File: src/rtl/pipe_ctrl_if.sv
`default_nettype none
// ============================================================================
// Module      : pipe_ctrl_if
// Description : Signal bundle between the pipeline/debug front end and the
//               pipeline controller.
//               master : drives debug commands, breakpoint writes and the
//                        hazard inputs (IF PC, ID sources, EX load/redirect);
//                        receives the stall/flush/freeze controls, FSM state,
//                        breakpoint-hit flag and the cycle/stall counters.
//               slave  : the controller side (pipe_ctrl).
// Revision    : 1.0 - initial release
// ============================================================================
interface pipe_ctrl_if;
    logic        dbg_run;
    logic        dbg_step;
    logic        dbg_halt;
    logic        bp_we;
    logic        bp_idx;
    logic [31:0] bp_addr;
    logic        bp_valid;
    logic [31:0] if_pc;
    logic [4:0]  id_rs1;
    logic [4:0]  id_rs2;
    logic        id_use_rs1;
    logic        id_use_rs2;
    logic        ex_mem_read;
    logic [4:0]  ex_rd;
    logic        br_jal_success;
    logic        alu_to_pc;
    logic        stall_if;
    logic        stall_id;
    logic        flush_id;
    logic        flush_ex;
    logic        freeze;
    logic [1:0]  state;
    logic        bp_hit;
    logic [31:0] cycle_cnt;
    logic [31:0] stall_cnt;

    modport master (
        output dbg_run, dbg_step, dbg_halt,
        output bp_we, bp_idx, bp_addr, bp_valid,
        output if_pc, id_rs1, id_rs2, id_use_rs1, id_use_rs2,
        output ex_mem_read, ex_rd, br_jal_success, alu_to_pc,
        input  stall_if, stall_id, flush_id, flush_ex, freeze,
        input  state, bp_hit, cycle_cnt, stall_cnt
    );

    modport slave (
        input  dbg_run, dbg_step, dbg_halt,
        input  bp_we, bp_idx, bp_addr, bp_valid,
        input  if_pc, id_rs1, id_rs2, id_use_rs1, id_use_rs2,
        input  ex_mem_read, ex_rd, br_jal_success, alu_to_pc,
        output stall_if, stall_id, flush_id, flush_ex, freeze,
        output state, bp_hit, cycle_cnt, stall_cnt
    );
endinterface
`default_nettype wire

File: src/rtl/pipe_ctrl.sv
`default_nettype none
// ============================================================================
// Module      : pipe_ctrl
// Description : Pipeline hazard and debug controller. A HALT/RUN/STEP debug
//               FSM with two PC breakpoints gates the pipeline; when enabled,
//               EX redirects flush IF/ID and ID/EX, and load-use hazards stall
//               IF/ID for one cycle while bubbling ID/EX.
//               Ports: clk  - clock, rising edge
//                      rstn - asynchronous active-low reset
//                      bus  - pipe_ctrl_if.slave (commands, hazard inputs,
//                             pipeline controls, state and counters)
// Revision    : 1.0 - initial release
// ============================================================================
module pipe_ctrl (
    input  logic        clk,
    input  logic        rstn,
    pipe_ctrl_if.slave  bus
);

    localparam logic [1:0] c_st_halt = 2'd0;
    localparam logic [1:0] c_st_run  = 2'd1;
    localparam logic [1:0] c_st_step = 2'd2;
    localparam int         c_num_bp  = 2;

    logic [1:0]                  state_q, state_d;
    logic                        bp_skip_q, bp_skip_d;
    logic                        bp_hit_q, bp_hit_d;
    logic [c_num_bp-1:0]         bp_valid_q, bp_valid_d;
    logic [c_num_bp-1:0][31:0]   bp_addr_q, bp_addr_d;
    logic [31:0]                 cycle_cnt_q, cycle_cnt_d;
    logic [31:0]                 stall_cnt_q, stall_cnt_d;

    logic [c_num_bp-1:0]         w_bp_match;
    logic                        w_bp_hit;
    logic                        w_load_use;
    logic                        w_redirect;
    logic                        w_pipe_en;
    logic                        w_stall_apply;

    // Compare against the registered entries, so a write on this cycle
    // only affects comparisons from the next cycle onward.
    for (genvar i = 0; i < c_num_bp; i++) begin : g_bp_match
        assign w_bp_match[i] = bp_valid_q[i] && (bus.if_pc == bp_addr_q[i]);
    end

    // bp_skip lets a resume from a breakpoint PC execute past it.
    assign w_bp_hit   = (state_q == c_st_run) && !bp_skip_q && (|w_bp_match);
    assign w_load_use = bus.ex_mem_read && (bus.ex_rd != 5'd0) &&
                        ((bus.id_use_rs1 && (bus.id_rs1 == bus.ex_rd)) ||
                         (bus.id_use_rs2 && (bus.id_rs2 == bus.ex_rd)));
    assign w_redirect = bus.br_jal_success || bus.alu_to_pc;

    // ---------------- FSM: state register ----------------
    always_ff @(posedge clk or negedge rstn) begin
        if (!rstn) begin
            state_q <= c_st_halt;
        end else begin
            state_q <= state_d;
        end
    end

    // ---------------- FSM: next state ----------------
    always_comb begin
        state_d = state_q;
        case (state_q)
            c_st_halt: begin
                if (bus.dbg_step)     state_d = c_st_step;
                else if (bus.dbg_run) state_d = c_st_run;
            end
            c_st_run: begin
                if (bus.dbg_halt || w_bp_hit) state_d = c_st_halt;
            end
            c_st_step: state_d = c_st_halt;
            default:   state_d = c_st_halt;
        endcase
    end

    // ---------------- FSM: outputs ----------------
    always_comb begin
        w_pipe_en = (state_q == c_st_step) ||
                    ((state_q == c_st_run) && !bus.dbg_halt && !w_bp_hit);
        w_stall_apply = 1'b0;
        bus.freeze    = 1'b0;
        bus.stall_if  = 1'b0;
        bus.stall_id  = 1'b0;
        bus.flush_id  = 1'b0;
        bus.flush_ex  = 1'b0;
        if (!w_pipe_en) begin
            bus.freeze   = 1'b1;
            bus.stall_if = 1'b1;
            bus.stall_id = 1'b1;
        end else if (w_redirect) begin
            // Redirect wins: the stalled instruction is on the wrong path.
            bus.flush_id = 1'b1;
            bus.flush_ex = 1'b1;
        end else if (w_load_use) begin
            w_stall_apply = 1'b1;
            bus.stall_if  = 1'b1;
            bus.stall_id  = 1'b1;
            bus.flush_ex  = 1'b1;
        end
        bus.state     = state_q;
        bus.bp_hit    = bp_hit_q;
        bus.cycle_cnt = cycle_cnt_q;
        bus.stall_cnt = stall_cnt_q;
    end

    // ---------------- Debug flags, breakpoints, counters ----------------
    always_comb begin
        bp_skip_d = (state_q == c_st_halt) && !bus.dbg_step && bus.dbg_run;

        bp_hit_d = bp_hit_q;
        if (w_bp_hit) begin
            bp_hit_d = 1'b1;
        end else if ((state_q == c_st_halt) && (state_d != c_st_halt)) begin
            bp_hit_d = 1'b0;
        end

        bp_valid_d = bp_valid_q;
        bp_addr_d  = bp_addr_q;
        if (bus.bp_we) begin
            bp_valid_d[bus.bp_idx] = bus.bp_valid;
            bp_addr_d[bus.bp_idx]  = bus.bp_addr;
        end

        cycle_cnt_d = cycle_cnt_q + {31'd0, w_pipe_en};
        stall_cnt_d = stall_cnt_q + {31'd0, w_stall_apply};
    end

    always_ff @(posedge clk or negedge rstn) begin
        if (!rstn) begin
            bp_skip_q   <= 1'b0;
            bp_hit_q    <= 1'b0;
            bp_valid_q  <= '0;
            bp_addr_q   <= '0;
            cycle_cnt_q <= 32'd0;
            stall_cnt_q <= 32'd0;
        end else begin
            bp_skip_q   <= bp_skip_d;
            bp_hit_q    <= bp_hit_d;
            bp_valid_q  <= bp_valid_d;
            bp_addr_q   <= bp_addr_d;
            cycle_cnt_q <= cycle_cnt_d;
            stall_cnt_q <= stall_cnt_d;
        end
    end

endmodule
`default_nettype wire
File: src/flat_wrapper.sv
// flat-port wrapper written by rule: the top's interface ports become plain ports
module pipe_ctrl_flat 
  (clk, rstn, bus_dbg_run, bus_dbg_step, bus_dbg_halt, bus_bp_we, bus_bp_idx, bus_bp_addr, bus_bp_valid, bus_if_pc, bus_id_rs1, bus_id_rs2, bus_id_use_rs1, bus_id_use_rs2, bus_ex_mem_read, bus_ex_rd, bus_br_jal_success, bus_alu_to_pc, bus_stall_if, bus_stall_id, bus_flush_id, bus_flush_ex, bus_freeze, bus_state, bus_bp_hit, bus_cycle_cnt, bus_stall_cnt);
  pipe_ctrl_if bus_i ();
  input  logic clk;
  input  logic rstn;
  input wire logic [$bits(bus_i.dbg_run)-1:0] bus_dbg_run;
  input wire logic [$bits(bus_i.dbg_step)-1:0] bus_dbg_step;
  input wire logic [$bits(bus_i.dbg_halt)-1:0] bus_dbg_halt;
  input wire logic [$bits(bus_i.bp_we)-1:0] bus_bp_we;
  input wire logic [$bits(bus_i.bp_idx)-1:0] bus_bp_idx;
  input wire logic [$bits(bus_i.bp_addr)-1:0] bus_bp_addr;
  input wire logic [$bits(bus_i.bp_valid)-1:0] bus_bp_valid;
  input wire logic [$bits(bus_i.if_pc)-1:0] bus_if_pc;
  input wire logic [$bits(bus_i.id_rs1)-1:0] bus_id_rs1;
  input wire logic [$bits(bus_i.id_rs2)-1:0] bus_id_rs2;
  input wire logic [$bits(bus_i.id_use_rs1)-1:0] bus_id_use_rs1;
  input wire logic [$bits(bus_i.id_use_rs2)-1:0] bus_id_use_rs2;
  input wire logic [$bits(bus_i.ex_mem_read)-1:0] bus_ex_mem_read;
  input wire logic [$bits(bus_i.ex_rd)-1:0] bus_ex_rd;
  input wire logic [$bits(bus_i.br_jal_success)-1:0] bus_br_jal_success;
  input wire logic [$bits(bus_i.alu_to_pc)-1:0] bus_alu_to_pc;
  output wire logic [$bits(bus_i.stall_if)-1:0] bus_stall_if;
  output wire logic [$bits(bus_i.stall_id)-1:0] bus_stall_id;
  output wire logic [$bits(bus_i.flush_id)-1:0] bus_flush_id;
  output wire logic [$bits(bus_i.flush_ex)-1:0] bus_flush_ex;
  output wire logic [$bits(bus_i.freeze)-1:0] bus_freeze;
  output wire logic [$bits(bus_i.state)-1:0] bus_state;
  output wire logic [$bits(bus_i.bp_hit)-1:0] bus_bp_hit;
  output wire logic [$bits(bus_i.cycle_cnt)-1:0] bus_cycle_cnt;
  output wire logic [$bits(bus_i.stall_cnt)-1:0] bus_stall_cnt;
  assign bus_i.dbg_run = bus_dbg_run;
  assign bus_i.dbg_step = bus_dbg_step;
  assign bus_i.dbg_halt = bus_dbg_halt;
  assign bus_i.bp_we = bus_bp_we;
  assign bus_i.bp_idx = bus_bp_idx;
  assign bus_i.bp_addr = bus_bp_addr;
  assign bus_i.bp_valid = bus_bp_valid;
  assign bus_i.if_pc = bus_if_pc;
  assign bus_i.id_rs1 = bus_id_rs1;
  assign bus_i.id_rs2 = bus_id_rs2;
  assign bus_i.id_use_rs1 = bus_id_use_rs1;
  assign bus_i.id_use_rs2 = bus_id_use_rs2;
  assign bus_i.ex_mem_read = bus_ex_mem_read;
  assign bus_i.ex_rd = bus_ex_rd;
  assign bus_i.br_jal_success = bus_br_jal_success;
  assign bus_i.alu_to_pc = bus_alu_to_pc;
  assign bus_stall_if = bus_i.stall_if;
  assign bus_stall_id = bus_i.stall_id;
  assign bus_flush_id = bus_i.flush_id;
  assign bus_flush_ex = bus_i.flush_ex;
  assign bus_freeze = bus_i.freeze;
  assign bus_state = bus_i.state;
  assign bus_bp_hit = bus_i.bp_hit;
  assign bus_cycle_cnt = bus_i.cycle_cnt;
  assign bus_stall_cnt = bus_i.stall_cnt;
  pipe_ctrl u_core (.clk(clk), .rstn(rstn), .bus(bus_i));
endmodule
File: config.mk
export PLATFORM = asap7
export DESIGN_NAME = pipe_ctrl_flat
export DESIGN_NICKNAME = d
export VERILOG_FILES = /design/src/rtl/pipe_ctrl_if.sv /design/src/rtl/pipe_ctrl.sv /design/src/flat_wrapper.sv
export SDC_FILE = /design/constraint.sdc
export NUM_CORES = 1
export LEC_CHECK = 0
export ABC_AREA = 1
export BUFFER_PORTS_ARGS = -buffer_cell BUFx2_ASAP7_75t_R
export CAP_MARGIN = 15
export CORE_UTILIZATION = 50
export CORNER = TC
export CTS_BUF_LIST = BUFx8_ASAP7_75t_R
export CTS_CLUSTER_SIZE = 14
export DETAILED_ROUTE_END_ITERATION = 7
export GPL_TIMING_DRIVEN = 0
export PLACE_DENSITY = 0.74
export SETUP_SLACK_MARGIN = 2.0
export SYNTH_ARGS = -nofsm -noshare
export SYNTH_HDL_FRONTEND = slang
export SYNTH_SLANG_ARGS = --single-unit
File: constraint.sdc
# times in ps, capacitances in fF
create_clock -name clk -period 410 [get_ports clk]
set_input_delay 61.5 -clock clk [delete_from_list [all_inputs] [get_ports clk]]
set_output_delay 61.5 -clock clk [all_outputs]
set_load 0.5 [all_outputs]
==> results of run 1 <==
## logic make-up (layout without fill, tap and decap cells)
group	after synthesis	in the layout	share of synthesized area (%)
XOR/XNOR	131	131	17.92
AND/OR/NAND/NOR	310	310	25.94
buffers and inverters	108	388	4.669
flip-flops	134	134	43.15
AO/OA/AOI/OAI	97	97	8.285
other	1	134	0.03715
## path summary, 6_finish.rpt
kind	startpoint	endpoint	slack [ps]
hold reg to reg	u_core.bus.stall_cnt[5]	u_core.bus.stall_cnt[5]	64
hold / removal	rstn	u_core.bus.cycle_cnt[7]	7
setup reg to reg	u_core.bp_addr_q[1]	u_core.bus.cycle_cnt[13]	-5
max in group asynchronous	rstn	u_core.bp_addr_q[47]	261
setup / recovery	u_core.bp_addr_q[1]	bus_stall_if	-17
min in group clk	bus_dbg_step	u_core.bus.state[1]	16
## metrics by stage
stage	power [mW]	instances	cell area (sq um)	util [%]	setup WS [ps]
2_1_floorplan	0.5856	914	123.6	-	14.87
3_3_place_gp	0.6495	1187	138.6	59.96	-40.21
3_5_place_dp	0.6534	1189	139.5	60.35	-39.27
4_1_cts	1.027	1283	150.8	65.27	-19.85
5_1_grt	1.069	1306	153.4	66.37	-32.77
6_report	1.039	1306	153.4	66.37	-17.14
## worst max-delay path, cell delays in order (launching register included)
cell	delay [ps]
DFFASRHQNx1	67
XOR2x2	34
NAND2x1	14
NOR2x1	15
NAND2x1	16
NOR2x1	15
NAND3x1	18
AOI21x1	16
OAI21x1	25
INVx2	16
AO21x1	28
BUFx3	20
BUFx3	16
## state kept, by name, summed over array words and instances (netlist names)
name                  flops
u_core.bus.state          2
u_core.bus.bp_hit         1
u_core.bus.stall_cnt     32
u_core.bp_valid_q         2
u_core.bp_addr_q         64
u_core.bus.cycle_cnt     32
u_core.bp_skip_q          1
## per-layer routing
layer  up-vias  part of all wire [%]  routed length [microns]
M3         468                    47                     1202
M7           -                     0                        0
M6           0                     0                        0
M5           0                   4.2                      106
M1        3178                     -                        -
M4          77                    11                      280
M2        4707                    37                      953
## placed cells by master, fill, tap and decap left out, drive strengths merged
cell,Yosys,final
AND3,31,31
OA21,37,37
DFFASRHQN,134,134
AO21,43,43
OR3,11,11
NOR2,81,81
CKINVDC,0,3
INV,90,102
NAND2,104,104
AND5,15,15
OA22,4,4
OR2,2,2
XNOR2,3,3
AND2,12,12
OR5,5,5
AOI22,4,4
AND4,21,21
NAND3,17,17
AOI21,4,4
XOR2,128,128
NOR3,6,6
OA211,2,2
TIEHI,1,134
OR4,5,5
BUF,18,283
OAI21,3,3
## cell type report
| class | count | area (sq um) |
|---|---|---|
| buffer | 18 | 1.545 |
| clock buffer | 17 | 2.974 |
| clock inverter | 15 | 2.114 |
| fill | 1283 | 77.70 |
| inverter | 90 | 4.010 |
| multi-input combinational | 538 | 62.26 |
| sequential | 134 | 50.80 |
| tap | 112 | 3.266 |
| tie | 134 | 5.861 |
| timing repair buffer | 248 | 20.54 |
## timing repair
action	CTS	global route
pin swaps	47	39
resized for setup	14	14
setup buffers	61	26
cloned	1	0
endpoints found under the setup margin	48	56
## power by group through the flow
stage | combinational, mW | sequential, mW | clock [mW]
5_1_grt | 0.334 | 0.382 | 0.354
3_3_place_gp | 0.254 | 0.395 | 0
2_1_floorplan | 0.195 | 0.390 | 0
4_1_cts | 0.305 | 0.380 | 0.342
6_report | 0.319 | 0.380 | 0.340
3_5_place_dp | 0.259 | 0.394 | 0
==> reports/metrics.yaml, run 1 <==
placement:
  dpl.hpwl_microns: 1915
  portBuffers: 161
  gp_congestion: 0.5833
power:
  internal_power_mw: 0.6891
  power_per_cell_area_nw_per_um2: 6776
  p_clk_share_pct: 32.7
  swShare_pct: 33.67
  p_switching_mw: 0.3499
  p_leak_nw: 118.6
  pwr-share-seq_pct: 36.5
  irDropWorstVdd_v: 0.003219
  p_comb_share_pct: 30.7
sta:
  fmax_mhz: 2341
  setup_slack_ps: -17.14
  grt_setup_unrepaired: "yes"
  setup_tns_ps: -29.98
  finalSetupViolCount: 7
  hold_viol: 0
  period_share_pct: 104.2
  fin_crit_ps: 427.1
  maxSlewViolCount: 0
  holdWs_ps: 6.678
  clock_skew_ps: 4.524
  slew_headroom_pct: 61.58
  worst_pin_slew_ps: 123.0
floorplan:
  dieArea_sq_um: 300.8
  dieWidth_microns: 17.34
  start_util_pct: 50.95
  chipHeight_microns: 17.34
  fp.coreArea_sq_um: 231.1
  io_pins: 164
  rows: 56
clock_tree:
  clock_latency_ps: 64
  postCtsHoldBufs: 0
  cts_htree_levels: 4
  cts_buffers: 17
  path_clk_slew_ps: 18
  ctsRootBufferMaster: "BUFx8"
  clockBufferDepth: 2
  tritoncts: "built"
  cts_sinks: 134
synth:
  synth_area_sq_um: 117.7
  synth_top_cell_area_share_pct: 43.15
  synth_common_cells: "DFFASRHQNx1 (134), XOR2x2 (122), NAND2x1 (104), INVx1 (89), NOR2x1 (81)"
  synth.top_cells.by_area: "DFFASRHQNx1 (43%), XOR2x2 (17%), NAND2x1 (7.7%)"
  synth.most_common_cell: "DFFASRHQNx1"
  yosysTopAreaCell: "DFFASRHQNx1"
  ys_warn_count: 1
  synthCells: 781
  synth_cell_types: 30
  seq_area_frac_synth_pct: 43.15
  synth.avg_cell_area_sq_um: 0.1507
  synth_ff_type: "DFFASRHQNx1"
  ys_async_sr_fraction_pct: 100.0
  yosys_register_bits: 134
grt:
  grt_use_m3_pct: 19.79
  track_usage_pct: 10.22
  overflow: 0
  grt_pass1_vias: 8016
  globalRoutem2Util_pct: 22.97
  grt_pass1_wl_microns: 3966
  grt_max_degree: 54
  grtUsagem4_pct: 4.567
  top_usage_layer: "M2"
detailed_routing:
  via_count: 8430
  drt_iter0_markers: 126
  antenna_left: 0
  wl_per_cell_microns: 1.947
  finalWirelength_microns: 2543
  remaining_drc_errors: 0
  via_per_inst: 6.455
  firstDrtPassIters: 3
layout:
  syn_to_final_growth_pct: 30.27
  drive_gt1_share_pct: 41.62
  nets: 1273
  antennaDiodeCount: 0
worst_setup_path:
  cp-start-kind: "flop"
  end_kind: "primary output"
  reg2reg_depth: 15
  crit_fanout: 3
  crit_type: "flop to primary output"
  cp.arrival_ps: 366
  cp.required_ps: 349
job:
  maxCapViolations: 0
outcome:
  status: "finished with violations"
  violations: "setup timing"
worst_hold_path:
  hold_path.class: "input pin to asynchronous set/reset pin"
(Power assumes the default switching activity.)
==> run 2: changes to the inputs <==
Settings changed: TNS_END_PERCENT from default to 30.
==> run 2 against run 1 <==
  * Die area unchanged
  * Combinational power shrank 4%
  * Critical endpoint unchanged
  * First-iteration DRC count grew 3.2%
  * Sequential power about the same
  * Clock power about the same
  * Final cell count down 1.2%
  * Count of clock-buffer cells in the layout unchanged
  * Register-to-register slack gained 9 ps
  * Sequential share of layout area increased by 0.42 points
  * Power fell by 1.3%
  * Global-route usage is essentially flat
  * The run still ends with setup timing unresolved
==> reports/metrics.yaml, run 2 (synthesized netlist as in run 1, its figures left out) <==
worst_setup_path:
  crit_type: "flop to primary output"
  end_kind: "primary output"
  critPathMaxStageDelay_ps: 68
  cp-start-kind: "flop"
  cpMaxStageDelayCell: "DFFASRHQNx1"
  crit_chain: "XOR2x1 -> NAND2x1 -> NOR2x1 -> NAND2x1 -> NOR2x1 -> NAND3x1 -> AOI21x1 -> OAI21x1 -> INVx2 -> AO21x1 -> BUFx3 -> BUFx3"
  rr_endpoint: "u_core.bus.stall_cnt[21]"
  reg2reg_depth: 15
  cp.arrival_ps: 364
  crit_fanout: 3
  crit_end: "bus_stall_if"
  cp.required_ps: 349
  setup.worst_path.start: "u_core.bp_addr_q[30]"
  r2r_start: "u_core.bp_addr_q[30]"
  r2r_setup_slack_ps: 4
layout:
  fillCellCount: 1289
  antennaDiodeCount: 0
  layout_common_cells: "BUFx2 (172), DFFASRHQNx1 (134), TIEHIx1 (134)"
  layoutNonFillerInstCount: 1290
  nets: 1257
  final_common_cell: "BUFx2"
  regMostFlops: "u_core.bp_addr_q"
  syn_to_final_growth_pct: 28.63
  largest_reg_flops: 64
  final_util_pct: 65.54
  drive_gt1_share_pct: 40.49
grt:
  grt_max_degree: 54
  overflow: 0
  grt_pass1_wl_microns: 3950
  track_usage_pct: 10.18
  grt_pass1_vias: 7987
sta:
  slew_headroom_pct: 60.44
  finalSetupViolCount: 3
  worst_pin_slew_ps: 126.6
  period_share_pct: 103.8
  clock_skew_ps: 4.582
  fmax_mhz: 2349
  fin_crit_ps: 425.8
  maxSlewViolCount: 0
  hold_viol: 0
  setup_slack_ps: -15.77
  grt_setup_unrepaired: "yes"
clock_tree:
  path_clk_slew_ps: 19
  cts_buffers: 17
  tritoncts: "built"
  cts_htree_levels: 4
  postCtsHoldBufs: 0
  clock_latency_ps: 64
  ctsRootBufferMaster: "BUFx8"
  cts_sinks: 134
  clockBufferDepth: 2
job:
  maxCapViolations: 0
power:
  power_per_cell_area_nw_per_um2: 6770
  p_clk_share_pct: 33.1
  p_switching_mw: 0.3447
  p_comb_share_pct: 30.0
  p_leak_nw: 115.2
  pwr-share-seq_pct: 37.0
  internal_power_mw: 0.6805
  swShare_pct: 33.62
  irDropWorstVdd_v: 0.003210
detailed_routing:
  via_count: 8365
  antenna_left: 0
  wl_per_cell_microns: 1.961
  drt_iter0_markers: 130
  remaining_drc_errors: 0
  wl_m3_microns: 1197
  via_per_inst: 6.484
  drt-m2-wl_microns: 946
  firstDrtPassIters: 3
  route.m4.wl_microns: 279
  finalWirelength_microns: 2530
placement:
  portBuffers: 161
  gp_congestion: 0.5833
  dp_cells: 1189
  dpl.hpwl_microns: 1915
worst_hold_path:
  hold_path.class: "input pin to asynchronous set/reset pin"
floorplan:
  dieArea_sq_um: 300.8
  chipHeight_microns: 17.34
  start_util_pct: 50.95
  rows: 56
  dieWidth_microns: 17.34
  io_pins: 164
  fp.coreArea_sq_um: 231.1
outcome:
  violations: "setup timing"
  status: "finished with violations"
run 2: through the flow:
step	cell area [sq um]	power (mW)	hold slack, ps	TNS (ps)	setup slack, ps
2_1_floorplan	123.6	0.5856	40.34	0	14.87
3_3_place_gp	138.6	0.6495	63.25	-1036	-40.21
3_5_place_dp	139.5	0.6534	62.66	-1014	-39.27
4_1_cts	149.8	1.023	9.552	-160.1	-19.85
5_1_grt	151.4	1.057	3.974	-271.7	-32.02
6_report	151.4	1.025	5.962	-18.35	-15.77
run 2: metal layers:
metal	vias up	GRT usage (%)	part of all wire (%)
M2	4673	22.95	37
M7	-	0	0
M5	0	3.168	4.2
M3	468	19.66	47
M6	0	0	0
M1	3147	-	-
M4	77	4.541	11
run 2: final cells by class:
class	instances	area [sq um]	share of cell area [%]
clock inverter	15	2.114	1.396
buffer	18	1.545	1.021
timing repair buffer	232	18.94	12.51
sequential	134	50.80	33.54
inverter	90	3.980	2.628
multi-input combinational	538	61.97	40.92
tie	134	5.861	3.870
tap	112	3.266	2.157
clock buffer	17	2.974	1.964
run 2: critical path: cells and delay by family (launching register included):
kind / cells / cell delay (ps)
buffers and inverters: 3 / 51
DFF: 1 / 68
AOI/OAI and AO/OA: 3 / 68
and+or+nand+nor: 5 / 80
xor gates and xnor gates: 1 / 31
run 2: worst min path at each step:
stage	slack, ps	end	depth (start not counted)	startpoint
6_report	6	u_core.bus.cycle_cnt[7]	1	rstn
5_1_grt	4	u_core.bus.cycle_cnt[7]	1	rstn
4_1_cts	10	u_core.bus.cycle_cnt[7]	1	rstn
3_5_place_dp	63	u_core.bus.stall_cnt[5]	1	u_core.bus.stall_cnt[5]
3_3_place_gp	63	u_core.bus.stall_cnt[5]	1	u_core.bus.stall_cnt[5]
2_1_floorplan	40	u_core.bp_addr_q[0]	0	rstn
run 2: repair_timing:
action	4_1_cts	5_1_grt
resized for setup	10	5
pin swaps	33	27
setup buffers	54	15
gates cloned	1	0
endpoints found under the setup margin	48	53
run 2: power by group through the flow:
stage / clock network, mW / logic, mW / registers (mW)
finish: 0.339 / 0.307 / 0.379
global route: 0.354 / 0.321 / 0.381
CTS: 0.342 / 0.301 / 0.380
detailed placement: 0 / 0.259 / 0.394
global placement: 0 / 0.254 / 0.395
floorplan: 0 / 0.195 / 0.390
==> run 3: changes to the inputs <==
Settings changed: CELL_PAD_IN_SITES_DETAIL_PLACEMENT from default to 1, CELL_PAD_IN_SITES_GLOBAL_PLACEMENT from default to 1, CORE_UTILIZATION 50 to 47, PLACE_DENSITY 0.74 to default, PLACE_DENSITY_LB_ADDON from default to 0.1.
==> run 3 against run 2 <==
  * The run still ends with setup timing unresolved
  * Die area is 5.6% higher
  * Core utilization is 5.3 points lower
  * Via count is 0.97% lower
  * Cell area is 1.7% lower
  * Clock power is 6% lower
  * Final cell count is 1.2% lower
  * Non-clock buffer count is 17 lower
  * Register-to-register slack worse by 18 ps
  * Critical path depth stayed put
  * Setup slack worse by 7.3 ps
  * Critical path type unchanged
  * Critical endpoint unchanged
==> reports/metrics.yaml, run 3 (synthesized netlist as in run 1, its figures left out) <==
outcome:
  status: "finished with violations"
  violations: "setup timing"
worst_setup_path:
  r2r_setup_slack_ps: -14
  setup.worst_path.start: "u_core.bp_addr_q[49]"
  r2r_start: "u_core.bp_addr_q[53]"
  rr_endpoint: "u_core.bus.stall_cnt[27]"
  crit_end: "bus_stall_if"
  end_kind: "primary output"
  crit_chain: "XOR2x2 -> NAND2x2 -> NOR2x1 -> NAND2x1 -> NOR2x1 -> NAND3x1 -> AOI21x1 -> OAI21x1 -> INVx2 -> AO21x1 -> BUFx3 -> BUFx3"
  cp-start-kind: "flop"
  crit_fanout: 3
  reg2reg_depth: 14
  cp.arrival_ps: 372
  crit_type: "flop to primary output"
  cp.required_ps: 349
  cpMaxStageDelayCell: "DFFASRHQNx1"
  critPathMaxStageDelay_ps: 63
clock_tree:
  cts_sinks: 134
  clockBufferDepth: 2
  postCtsHoldBufs: 0
  cts_buffers: 17
  tritoncts: "built"
  cts_htree_levels: 4
  clock_latency_ps: 65
  path_clk_slew_ps: 17
  ctsRootBufferMaster: "BUFx8"
placement:
  postPlaceCellArea_sq_um: 139.6
  dpl.hpwl_microns: 2053
  pre_cts_ws_ps: -44.45
  portBuffers: 161
  gp_congestion: 0.5704
layout:
  syn_to_final_growth_pct: 26.43
  regMostFlops: "u_core.bp_addr_q"
  multiInputGateArea_sq_um: 61.86
  antennaDiodeCount: 0
  seqCellArea_sq_um: 50.80
  final_common_cell: "BUFx2"
  final_area_sq_um: 148.8
  layout_common_cells: "BUFx2 (171), DFFASRHQNx1 (134), TIEHIx1 (134)"
  largest_reg_flops: 64
  fillCellCount: 1861
  nets: 1240
  drive_gt1_share_pct: 39.43
floorplan:
  dieWidth_microns: 17.83
  rows: 58
  fp.coreArea_sq_um: 246.9
  chipHeight_microns: 17.83
  dieArea_sq_um: 317.8
  io_pins: 164
  start_util_pct: 47.68
grt:
  grt_pass1_wl_microns: 4203
  track_usage_pct: 10.26
  grt_pass1_vias: 8279
  grt_max_degree: 54
  overflow: 0
detailed_routing:
  remaining_drc_errors: 0
  drt_iter0_markers: 109
  wl_per_cell_microns: 2.095
  finalWirelength_microns: 2671
  antenna_left: 0
  via_per_inst: 6.497
  via_count: 8284
  firstDrtPassIters: 3
job:
  maxCapViolations: 0
sta:
  period_share_pct: 105.6
  setup_slack_ps: -23.08
  finalSetupViolCount: 12
  clock_skew_ps: 5.890
  fin_crit_ps: 433.1
  grt_setup_unrepaired: "yes"
  hold_viol: 0
  slew_headroom_pct: 60.07
  maxSlewViolCount: 0
  worst_pin_slew_ps: 127.8
  fmax_mhz: 2309
power:
  power_per_cell_area_nw_per_um2: 6729
  p_leak_nw: 111.7
  irDropWorstVdd_v: 0.002735
worst_hold_path:
  hold_path.class: "input pin to asynchronous set/reset pin"
-- run 3: changes by cell type in the layout (fill, tap and decap cells not counted), moves of 2 or more --
cell / change
CKINVDCx5p33: -2
INVx6: -2
INVx4: +4
BUFx3: -13
INVx5: -2
BUFx6f: -4
-- run 3: critical path, delay by kind of cell (launching register included) --
kind / cells / cell delay (ps)
XOR/XNOR: 1 / 34
flip-flops: 1 / 63
AND/OR/NAND/NOR: 5 / 82
buffers and inverters: 3 / 53
AO/OA/AOI/OAI: 3 / 72
-- run 3: layer usage --
layer / share of wire (%) / wire, microns / track usage, %
M7: 0 / 0 / 0
M6: 0 / 0 / 0
M5: 4.6 / 123 / 3.525
M4: 8.5 / 227 / 3.678
M3: 49 / 1320 / 20.58
M2: 37 / 999 / 22.75
-- run 3: what timing repair did --
item	4_1_cts	5_1_grt
setup buffers	51	1
gates resized for setup	7	4
pin swaps	18	5
endpoints found under the hold margin	0	0
setup endpoints to repair	49	41
-- run 3: how the worst min path moves through the flow --
stage	from	endpoint	slack [ps]	depth (start not counted)
final	rstn	u_core.bus.state[1]	9	1
after global routing	rstn	u_core.bus.state[1]	8	1
after CTS	rstn	u_core.bus.state[1]	11	1
after detailed placement	u_core.bus.stall_cnt[5]	u_core.bus.stall_cnt[5]	62	1
after global placement	u_core.bus.stall_cnt[5]	u_core.bus.stall_cnt[5]	63	1
after floorplan	rstn	u_core.bp_addr_q[0]	40	0
-- run 3: final cells by class --
cell class	count	area share (%)
repair buffers	215	11.60
tie cells	134	3.938
flip-flops and latches	134	34.13
well taps	116	2.273
clock buffers	18	2.116
plain buffers	18	1.038
multi-input cells	538	41.56
clock inverters	12	0.6759
inverters	90	2.674
-- run 3: power by group --
part,leakage [nW],total [mW],switching (mW),internal [mW]
sequential,24.1,0.380,0.0273,0.353
clock,5.45,0.320,0.158,0.162
combinational,82.1,0.302,0.141,0.160
total,112,1.00,0.327,0.674
-- run 3: through the flow --
| step | TNS [ps] | hold WS (ps) | utilization (%) | std cells | total power [mW] |
|---|---|---|---|---|---|
| final | -125.3 | 8.547 | 60.28 | 1275 | 1.002 |
| after global routing | -364.0 | 8.019 | 60.28 | 1275 | 1.032 |
| after CTS | -87.15 | 10.55 | 60.13 | 1274 | 1.003 |
| after detailed placement | -1303 | 62.34 | 56.52 | 1193 | 0.6561 |
| after global placement | -1072 | 63.30 | 56.16 | 1191 | 0.6517 |
| after floorplan | 0 | 40.34 | - | 914 | 0.5856 |
